$ cat config.mk
export PLATFORM = ihp-sg13g2
export DESIGN_NAME = pipe_hazard_ctrl
export DESIGN_NICKNAME = d
export VERILOG_FILES = /design/src/rtl/mips_pipe_pkg.sv /design/src/rtl/fwd_select.sv /design/src/rtl/pipe_hazard_ctrl.sv
export SDC_FILE = /design/constraint.sdc
export NUM_CORES = 1
export LEC_CHECK = 0
export BUFFER_PORTS_ARGS = -buffer_cell sg13g2_buf_2
export CORE_MARGIN = 17
export CORE_UTILIZATION = 53
export DETAILED_ROUTE_END_ITERATION = 8
export PLACE_DENSITY_LB_ADDON = 0.3
export RECOVER_POWER = 50
export SETUP_SLACK_MARGIN = 0.02
export SLEW_MARGIN = 20
export SYNTH_ARGS = -nofsm -noshare
export SYNTH_HDL_FRONTEND = slang
export SYNTH_SLANG_ARGS = --single-unit
$ cat constraint.sdc
create_clock -name clk -period 1.3 [get_ports clk]
set_clock_uncertainty 0.15 [all_clocks]
set_input_delay 0.13 -clock clk [delete_from_list [all_inputs] [get_ports clk]]
set_output_delay 0.13 -clock clk [all_outputs]
set_load 0.01 [all_outputs]
$ cat src/rtl/mips_pipe_pkg.sv
// Shared types for the pipeline hazard controller: per-stage record, bubble constant
// and the forwarding-select width helper.
package mips_pipe_pkg;

  // Record register field is sized for the widest supported register file; narrower
  // register addresses are zero-extended into it.
  localparam int MAX_REG_AW = 8;

  typedef struct packed {
    logic                  valid;
    logic                  wr_en;
    logic [MAX_REG_AW-1:0] wr_reg;
    logic                  is_load;
  } stage_rec_t;

  localparam stage_rec_t BUBBLE = '0;

  function automatic int sel_width(input int depth);
    return (depth < 1) ? 1 : $clog2(depth + 1);
  endfunction

endpackage

$ cat src/rtl/fwd_select.sv
// Forwarding source selector for one operand: picks the youngest eligible producer
// among the tracked stages; 0 selects the register file.
module fwd_select
  import mips_pipe_pkg::*;
#(
  parameter int DEPTH = 3,
  parameter int SW    = sel_width(DEPTH)
) (
  input  stage_rec_t [DEPTH-1:0] stages,
  input  logic [MAX_REG_AW-1:0]  src,
  output logic [SW-1:0]          sel
);

  logic [DEPTH-1:0] match;

  // A load still in stage 0 has no data yet; that case is covered by the stall.
  for (genvar gi = 0; gi < DEPTH; gi++) begin : g_match
    assign match[gi] = stages[gi].valid && stages[gi].wr_en &&
                       (stages[gi].wr_reg != '0) && (stages[gi].wr_reg == src) &&
                       !(stages[gi].is_load && (gi == 0));
  end

  always_comb begin
    sel = '0;
    for (int k = DEPTH - 1; k >= 0; k--) begin
      if (match[k]) sel = SW'(k + 1);
    end
  end

endmodule

$ cat src/rtl/pipe_hazard_ctrl.sv
// Pipeline hazard controller: load-use stall, branch flush and operand forwarding.
// Optional HAZARD_PERF_EN adds saturating stall/flush event counters.
module pipe_hazard_ctrl
  import mips_pipe_pkg::*;
#(
  parameter int REG_AW   = 5,
  parameter int DEPTH    = 3,
  parameter int BR_STAGE = 1,
  localparam int SW      = sel_width(DEPTH)
) (
  input  logic              clk,
  input  logic              rst,
  input  logic              id_valid,
  input  logic              id_uses_rs,
  input  logic              id_uses_rt,
  input  logic              id_wr_en,
  input  logic              id_is_load,
  input  logic [REG_AW-1:0] id_rs,
  input  logic [REG_AW-1:0] id_rt,
  input  logic [REG_AW-1:0] id_wr_reg,
  input  logic              br_taken,
  output logic              stall,
  output logic              flush,
  output logic [SW-1:0]     fwd_a_sel,
  output logic [SW-1:0]     fwd_b_sel,
  output logic [DEPTH-1:0]  stage_valid
`ifdef HAZARD_PERF_EN
  ,
  output logic [31:0]       stall_cnt,
  output logic [31:0]       flush_cnt
`endif
);

  stage_rec_t [DEPTH-1:0] stage_reg;
  stage_rec_t [DEPTH-1:0] stage_next;
  stage_rec_t             id_rec;
  logic [MAX_REG_AW-1:0]  rs_ext;
  logic [MAX_REG_AW-1:0]  rt_ext;
  logic                   rs_hit;
  logic                   rt_hit;
  logic                   load_use;

  assign rs_ext = MAX_REG_AW'(id_rs);
  assign rt_ext = MAX_REG_AW'(id_rt);

  always_comb begin
    id_rec         = BUBBLE;
    id_rec.valid   = 1'b1;
    id_rec.wr_en   = id_wr_en;
    id_rec.wr_reg  = MAX_REG_AW'(id_wr_reg);
    id_rec.is_load = id_is_load;
  end

  assign rs_hit   = id_uses_rs && (rs_ext == stage_reg[0].wr_reg);
  assign rt_hit   = id_uses_rt && (rt_ext == stage_reg[0].wr_reg);
  assign load_use = id_valid && stage_reg[0].valid && stage_reg[0].is_load &&
                    stage_reg[0].wr_en && (stage_reg[0].wr_reg != '0) && (rs_hit || rt_hit);

  assign flush = br_taken && stage_reg[BR_STAGE].valid;
  assign stall = load_use && !flush;

  assign stage_next[0] = (id_valid && !stall && !flush) ? id_rec : BUBBLE;

  // Stages younger than the branch are squashed before they shift onward.
  for (genvar gi = 1; gi < DEPTH; gi++) begin : g_shift
    assign stage_next[gi] = (flush && ((gi - 1) < BR_STAGE)) ? BUBBLE : stage_reg[gi-1];
  end

  always_ff @(posedge clk or posedge rst) begin
    if (rst) begin
      for (int k = 0; k < DEPTH; k++) stage_reg[k] <= BUBBLE;
    end else begin
      stage_reg <= stage_next;
    end
  end

  for (genvar gi = 0; gi < DEPTH; gi++) begin : g_valid
    assign stage_valid[gi] = stage_reg[gi].valid;
  end

  fwd_select #(
    .DEPTH (DEPTH),
    .SW    (SW)
  ) u_fwd_a (
    .stages (stage_reg),
    .src    (rs_ext),
    .sel    (fwd_a_sel)
  );

  fwd_select #(
    .DEPTH (DEPTH),
    .SW    (SW)
  ) u_fwd_b (
    .stages (stage_reg),
    .src    (rt_ext),
    .sel    (fwd_b_sel)
  );

`ifdef HAZARD_PERF_EN
  always_ff @(posedge clk or posedge rst) begin
    if (rst) begin
      stall_cnt <= '0;
      flush_cnt <= '0;
    end else begin
      if (stall && (stall_cnt != 32'hFFFF_FFFF)) stall_cnt <= stall_cnt + 32'd1;
      if (flush && (flush_cnt != 32'hFFFF_FFFF)) flush_cnt <= flush_cnt + 32'd1;
    end
  end
`endif

endmodule

* Word level (Yosys, flattened, before mapping)
Cells that the tools add are included.
Cells by class: equality and inequality tests 8, mux-type cells 8, reduce and logical (&&, ||, !) cells 32
Operators with widths (number):
- 8-bit by 5-bit equality test with 1-bit output | 6
- 1-bit logical AND | 25
- 8-bit nonzero test | 3
- 11-bit 2-to-1 mux | 2
- 5-bit by 8-bit equality test with 1-bit output | 2
- 2-bit 2-to-1 mux | 6
- 1-bit logical NOT | 3
- 1-bit logical OR | 1
Storage, ports and cells: register bits after elaboration 31, input port bits 23, output and inout bits 9, logic and storage cells 58

* Logic depth before layout (Yosys ltp)
Gate-level depths: netlist of run 1.
depth in word-level cells 10, mapped depth 6, mapped depth without buffers 5

* Modules after synthesis
A second synthesis of run 1 with hierarchy kept.
Unflattened totals: cells, all modules 179, area, all modules 2897.6 um2
By module, submodules not included:
- pipe_hazard_ctrl | instances 1, cells each 77, area each 1681.9 um2, seq. area each 1175.7 um2
- fwd_select | instances 2, cells each 51, area each 607.8 um2, seq. area each 0.0 um2

* Least setup slack after synthesis of run 1
Ideal clock, no wire load.
kind flip-flop to flip-flop, start register stage_reg[5] (netlist bit), end register stage_reg[0] (netlist bit), library setup time 117 ps, arrival time 813 ps, required time 1033 ps, slack 220 ps, cell stages (with the launch flop) 7, buffers on the path 1, period minus slack after synthesis 1080 ps, cells stage by stage dfrbpq_1 > nor4_2 > nor2b_2 > or4_1 > o21ai_1 > buf_4 > nor2_2
RTL lines:
- start, declared | RTL line pipe_hazard_ctrl.sv:34 | stage_rec_t [DEPTH-1:0] stage_reg;
- start signal, assigned | RTL line pipe_hazard_ctrl.sv:73 | stage_reg <= stage_next;

* Final worst setup path of run 1
start register stage_reg[26] (netlist bit), end output fwd_a_sel[1]
Between the ends: cells in the longest elaborated chain, start to end 6, elaborated cells on any way between the ends 7, those cells by class 1 x eq/ne; 3 x mux; 3 x reduce/logical
Ends and longest elaborated chain:
- 8-bit nonzero test | RTL line fwd_select.sv:19 | (stages[gi].wr_reg != '0) && (stages[gi].wr_reg == src) &&
- 1-bit logical AND | RTL line fwd_select.sv:18 | assign match[gi] = stages[gi].valid && stages[gi].wr_en &&
- 1-bit logical AND * | RTL line fwd_select.sv:19
- 2-bit 2-to-1 mux * (3 in series) | RTL line fwd_select.sv:26 | if (match[k]) sel = SW'(k + 1);
- end, declared | RTL line pipe_hazard_ctrl.sv:24 | output logic [SW-1:0] fwd_a_sel,
Every way passes the cells marked *; elsewhere a longest branch is shown, timed or not.

==> results.txt, run 1 <==
----------------------------------------------------
[STA]
  Number of setup violations in the final report ... 4
  Worst relative slew slack ... 91.8%
  Max-fanout violation count ... 0
  Final period demand of the worst path ... 1380 ps
  Total Neg Setup Slack ... -253 ps
  Max-slew violation count ... 0
  Worst hold slack ... 69.4 ps
  Final hold violation count ... 0
  Actual transition at the worst max-transition pin ... 206 ps
  Highest achievable clock rate ... 0.723 GHz
  Unrepaired setup endpoints after global routing ... true
  Share of the clock period used by the worst path after layout ... 106%
  Final setup slack of the worst path ... -83.3 ps

[Pwr]
  Leakage power figure ... 84.8 nW
  Power share of the sequential group ... 71.1%
  P_int ... 1.14 mW
  Switching part of the total power ... 17.7%
  PwrDens ... 500 nW/µm²
  Clock share of power ... 15.5%
  Total chip power ... 1.38 mW
  Combinational cell fraction of total power ... 13.4%
  P_sw ... 244 µW
  Largest vdd supply drop ... 4.31 mV

[Placed design]
  Post-place setup slack ... 69.8 ps
  Count of input and output buffers ... 31
  Placed inst area ... 2480 µm²
  Sum of net half-perimeters after detailed placement ... 3110 µm
  Final weighted congestion in routability-driven placement ... 0.483
  Placed cell count ... 158

[Layout]
  Number of fill cells in the layout ... 187
  Share of post-route cells with drive strength above 1 ... 36.7%
  Nets ... 203
  Area Growth Syn to Fin ... 26.2%
  Finished Core Util ... 71.6%
  Number of flip-flops in the largest register ... 13
  Antenna diode count ... 0
  Final std cell area, no fill ... 2760 µm²
  Number of standard cells in the final layout excluding fillers ... 180

[Drt]
  Routed WL ... 4010 µm
  Antenna viol nets, final ... 0
  Routed vias ... 908
  Average wire per standard cell ... 22.3 µm
  Drt initial violations ... 77
  Vias per cell ... 5.04
  First-pass iteration count of the detailed router ... 4
  Residual DRC count ... 0

[Synth]
  Synthesized area per cell ... 17.4 µm²
  Most common cell in the synthesized netlist ... xor2_1
  Warning count from the yosys run ... 1
  Post-synthesis instance area ... 2190 µm²
  Count of unique library cells instantiated by Yosys ... 25
  Syn_nets ... 149
  Dominant synthesized flop cell ... dfrbpq_1
  Post-Synthesis Cells ... 126
  Area share of the leading cell type in the synthesized netlist ... 49.2%
  Post-synthesis register bit count ... 22
  Post-synthesis sequential area ratio ... 49.2%
  Commonest cells post-synth ... 23 x xor2_1, 22 x dfrbpq_1, 14 x inv_1
  Largest cells by area after synthesis ... dfrbpq_1 49%, xor2_1 15%, xnor2_1 4.6%
  Cell accounting for the most synthesized area ... dfrbpq_1

[Critical path]
  Crit path kind ... reg2out
  Launching element type of the critical path ... register
  CP endpoint kind ... output pin
  CP Data Required Time ... 1020 ps
  Max FO, Critical Path ... 3
  Worst reg2reg setup slack ... 160 ps
  Data arrival time at the worst-slack endpoint ... 1100 ps

[Run]
  Max Cap Violations ... 0

[Floorplan]
  Boundary Pins ... 32
  Core region area ... 3860 µm²
  Chip Width ... 98.3 µm
  Tapcell Cnt ... 0
  Initial core utilization ... 56.7%
  Std cell rows ... 16
  Die Area ... 9660 µm²
  Height of the chip ... 98.3 µm

[Global routing]
  Antenna violations before repair ... 0
  Wire length of the first global-routing pass ... 6490 µm
  Maximum number of pins on one net before global-route repair ... 9
  Overflow left after global routing ... 0
  Aggregate global-route resource usage ... 6.49%
  Vias in the first global route ... 954

[Clock network]
  Clk Latency, worst-skew pair ... 190 ps
  Buffer cell driving the clock tree root ... buf_2
  Total CTS buffers ... 5
  Maximum root-to-sink buffer count ... 2
  CTS tree ... done
  Number of H-tree levels ... 2
  Clk sink count ... 22
  CTS clk-pin slew, worst paths ... 60 ps

[Outcome]
  Failing checks ... negative setup slack
  Run status ... finished, violations left

[Worst hold path]
  Path type of the worst min-delay path ... reg2reg

----------------------------------------------------
## path summary, 6_finish.rpt
check,start,to,depth (start not counted)
worst max-delay path,stage_reg[26],fwd_a_sel[1],7
worst min-delay path,stage_next[31],stage_reg[31],0
worst max register to register,stage_reg[3],stage_reg[0],6
worst min register to register,stage_next[31],stage_reg[31],0
max in group asynchronous,rst,stage_reg[27],3
min in group asynchronous,rst,stage_next[24],2
## power by group through the flow
stage	clock, mW	sequential (mW)	combinational (mW)
after floorplan	0	0.987	0.102
final	0.214	0.983	0.185
after global placement	0	0.992	0.150
after global routing	0.253	0.983	0.203
after detailed placement	0	0.994	0.157
after CTS	0.225	0.984	0.177
## worst max-delay path, stage by stage (launching register included)
cell,delay (ps)
dfrbpq_2,210
or4_1,230
o21ai_1,90
buf_2,110
nor4_2,40
nand2b_1,80
and2_1,80
buf_2,80
## timing repair
item | in CTS | in global routing
setup endpoints to repair | 4 | 5
pin swaps | 8 | 6
hold buffers | 7 | 0
setup buffers | 1 | 7
resized for setup | 16 | 3
endpoints found under the hold margin | 7 | 0
## placed cells by master, fill, tap and decap left out, drive strengths merged
cell type / instances
nor3: 7
dfrbpq: 22
xor2: 23
a22oi: 1
nand3: 2
inv: 17
dlygate4sd3: 7
nand4: 1
nor2: 11
nor2b: 1
xnor2: 7
and4: 1
or4: 2
nand2: 8
o21ai: 3
buf: 49
nor4: 4
nand2b: 1
a21oi: 3
and2: 10
## per-layer routing
metal	GRT usage, %	wire length (µm)
Metal2	19.4	2570
Metal3	8.05	1390
Metal4	0	49
Metal5	0	0
## final cells by class
class	count	area (µm²)	share of cell area, %
multi-input cells	85	1030	37.2
repair buffers	51	501	18.1
inverters	15	83.5	3.02
flip-flops and latches	22	1090	39.6
clock inverters	2	10.9	0.394
clock buffers	5	45.4	1.64
## logic make-up after synthesis
| group | synth area share (%) |
|---|---|
| AND/OR/NAND/NOR | 22.5 |
| AO/OA/AOI/OAI | 2.98 |
| buffers and inverters | 5.47 |
| flip-flops | 49.2 |
| XOR/XNOR | 19.9 |
(Power assumes the default switching activity.)
==> run 2, diff against run 1 <==
--- a/config.mk
+++ b/config.mk
@@ -9,6 +9,8 @@
 export CORE_MARGIN = 17
 export CORE_UTILIZATION = 53
 export DETAILED_ROUTE_END_ITERATION = 8
+export GPL_ROUTABILITY_DRIVEN = 0
+export MAX_ROUTING_LAYER = Metal4
 export PLACE_DENSITY_LB_ADDON = 0.3
 export RECOVER_POWER = 50
 export SETUP_SLACK_MARGIN = 0.02
==> run 2 against run 1 <==
- cell count up 0.56%
- the run still ends with negative setup slack unresolved
- critical endpoint unchanged
- critical path type unchanged
- utilization up 0.19 points
- largest cell class unchanged
- total power up 0.14%
- final area up 0.26%
==> results.txt, run 2 (synthesized netlist as in run 1, its figures left out) <==
----------------------------------------------------
[Outcome]
  Run status ... finished, violations left
  Failing checks ... negative setup slack

[Placed design]
  Placed inst area ... 2480 µm² (unchanged)
  Post-place setup slack ... 69.8 ps (unchanged)
  Sum of net half-perimeters after detailed placement ... 3110 µm (unchanged)
  Count of input and output buffers ... 31 (unchanged)

[Pwr]
  Switching part of the total power ... 17.8% (+0.10 points)
  Leakage power figure ... 84.9 nW (+0.13%)
  P_int ... 1.14 mW (about the same)
  Largest vdd supply drop ... 4.31 mV (about the same)
  PwrDens ... 499 nW/µm² (-0.13%)
  Total chip power ... 1.38 mW (+0.14%)
  Clock share of power ... 15.6% (about the same)
  Power share of the sequential group ... 71.0% (about the same)
  Combinational cell fraction of total power ... 13.4% (about the same)
  P_sw ... 246 µW (+0.70%)

[Floorplan]
  Tapcell Cnt ... 0 (unchanged)
  Die Area ... 9660 µm² (unchanged)
  Height of the chip ... 98.3 µm (unchanged)
  Std cell rows ... 16 (unchanged)
  Boundary Pins ... 32 (unchanged)
  Initial core utilization ... 56.7% (unchanged)
  Core region area ... 3860 µm² (unchanged)
  Chip Width ... 98.3 µm (unchanged)

[Drt]
  Vias per cell ... 5.11 (+1.3%)
  Routed WL ... 4000 µm (-0.22%)
  Length of routed Metal4 wiring ... 60 µm (+22%)
  Metal3 Wirelength ... 1380 µm (-0.50%)
  Residual DRC count ... 0 (unchanged)
  Drt initial violations ... 104 (+35%)
  Antenna viol nets, final ... 0 (unchanged)
  First-pass iteration count of the detailed router ... 4 (unchanged)
  Average wire per standard cell ... 22.1 µm (-0.78%)
  Length of routed wiring on Metal2 ... 2560 µm (-0.47%)
  Routed vias ... 925 (+1.9%)

[Global routing]
  Aggregate global-route resource usage ... 9.03% (+2.5 points)
  Overflow left after global routing ... 0 (unchanged)
  Maximum number of pins on one net before global-route repair ... 9 (unchanged)
  Antenna violations before repair ... 0 (unchanged)
  Wire length of the first global-routing pass ... 6500 µm (+0.22%)
  Vias in the first global route ... 968 (+1.5%)

[Layout]
  Share of post-route cells with drive strength above 1 ... 36.5% (-0.20 points)
  Nets ... 204 (+0.49%)
  Final std cell area, no fill ... 2770 µm² (+0.26%)
  Commonest non-fill, non-tap cell in the layout ... buf_2
  Finished Core Util ... 71.8% (+0.19 points)
  Commonest non-fill, non-tap cells in the layout ... 38 x buf_2, 23 x xor2_1, 16 x inv_1, 13 x dfrbpq_1, 11 x buf_1
  Number of flip-flops in the largest register ... 13 (unchanged)
  Antenna diode count ... 0 (unchanged)
  Area Growth Syn to Fin ... 26.5%

[Clock network]
  Maximum root-to-sink buffer count ... 2 (unchanged)
  Number of H-tree levels ... 2 (unchanged)
  Buffer cell driving the clock tree root ... buf_2
  CTS tree ... done
  Total CTS buffers ... 5 (unchanged)
  Clk Latency, worst-skew pair ... 190 ps (about the same)
  CTS clk-pin slew, worst paths ... 60 ps (about the same)
  Clk sink count ... 22 (unchanged)

[Critical path]
  Launching element type of the critical path ... register
  CP endpoint kind ... output pin
  CP Data Required Time ... 1020 ps (about the same)
  Max FO, Critical Path ... 3 (unchanged)
  Data arrival time at the worst-slack endpoint ... 1110 ps (about the same)
  Crit path kind ... reg2out

[STA]
  Final hold violation count ... 0 (unchanged)
  Unrepaired setup endpoints after global routing ... true
  Share of the clock period used by the worst path after layout ... 107% (+0.36 points)
  Worst relative slew slack ... 91.8% (about the same)
  Max-fanout violation count ... 0 (unchanged)
  Max-slew violation count ... 0 (unchanged)
  Final setup slack of the worst path ... -87.9 ps (-4.64 ps)
  Number of setup violations in the final report ... 4 (unchanged)
  Actual transition at the worst max-transition pin ... 205 ps (-1.02 ps)
  Highest achievable clock rate ... 0.721 GHz (-0.33%)
  Worst hold slack ... 69.6 ps (+0.164 ps)
  Final period demand of the worst path ... 1390 ps (+4.64 ps)

[Worst hold path]
  Path type of the worst min-delay path ... reg2reg

[Run]
  Max Cap Violations ... 0 (unchanged)

----------------------------------------------------
[run 2: cell types whose count changed in the layout (fill, tap and decap cells not counted)]
cell,before,now
buf_1,10,11
[run 2: per-stage QoR]
step / setup TNS [ps] / std cells
2_1_floorplan: 0 / 126
3_3_place_gp: 0 / 158
3_5_place_dp: 0 / 158
4_1_cts: -170 / 173
5_1_grt: -596 / 181
6_report: -263 / 181
[run 2: area by class of cell]
cell class | count | area, µm²
multi-input cells | 85 | 1030
clock buffers | 5 | 45.4
fillers | 184 | 1090
flip-flops and latches | 22 | 1090
repair buffers | 52 | 508
clock inverters | 2 | 10.9
inverters | 15 | 83.5
[run 2: critical path, cell delays in order (launching register included)]
cell and delay, ps:
dfrbpq_2 210, or4_1 230, o21ai_1 90, buf_2 110, nor4_2 40, nand2b_1 80
and2_1 80, buf_2 80
[run 2: power groups by stage]
stage               logic [mW]  clock network [mW]  registers [mW]
detailed placement       0.157                   0           0.994
floorplan                0.102                   0           0.987
global route             0.203               0.252           0.983
CTS                      0.177               0.225           0.984
finish                   0.185               0.216           0.982
global placement         0.150                   0           0.992
[run 2: what timing repair did]
item / 4_1_cts / 5_1_grt
hold endpoints to repair: 7 / 0
setup endpoints to repair: 4 / 5
gates resized for setup: 16 / 3
pin swaps: 8 / 8
setup buffers: 1 / 8
hold buffers: 7 / 0
[run 2: worst paths after layout]
| kind | startpoint | end | slack (ps) | depth (start not counted) |
|---|---|---|---|---|
| setup / recovery | stage_reg[26] | fwd_a_sel[1] | -90 | 7 |
| hold / removal | stage_next[31] | stage_reg[31] | 70 | 0 |
| setup reg to reg | stage_reg[3] | stage_reg[0] | 110 | 7 |
| hold reg to reg | stage_next[31] | stage_reg[31] | 70 | 0 |
| max in group asynchronous | rst | stage_reg[27] | 590 | 3 |
| min in group asynchronous | rst | stage_next[24] | 140 | 2 |
[run 2: routing by layer]
layer | global-route usage [%] | share of wire, % | up-vias
Metal5 | - | 0 | -
Metal4 | 0 | 1.5 | 0
Metal3 | 8.09 | 35 | 14
Metal2 | 19.3 | 64 | 386
Metal1 | - | - | 525
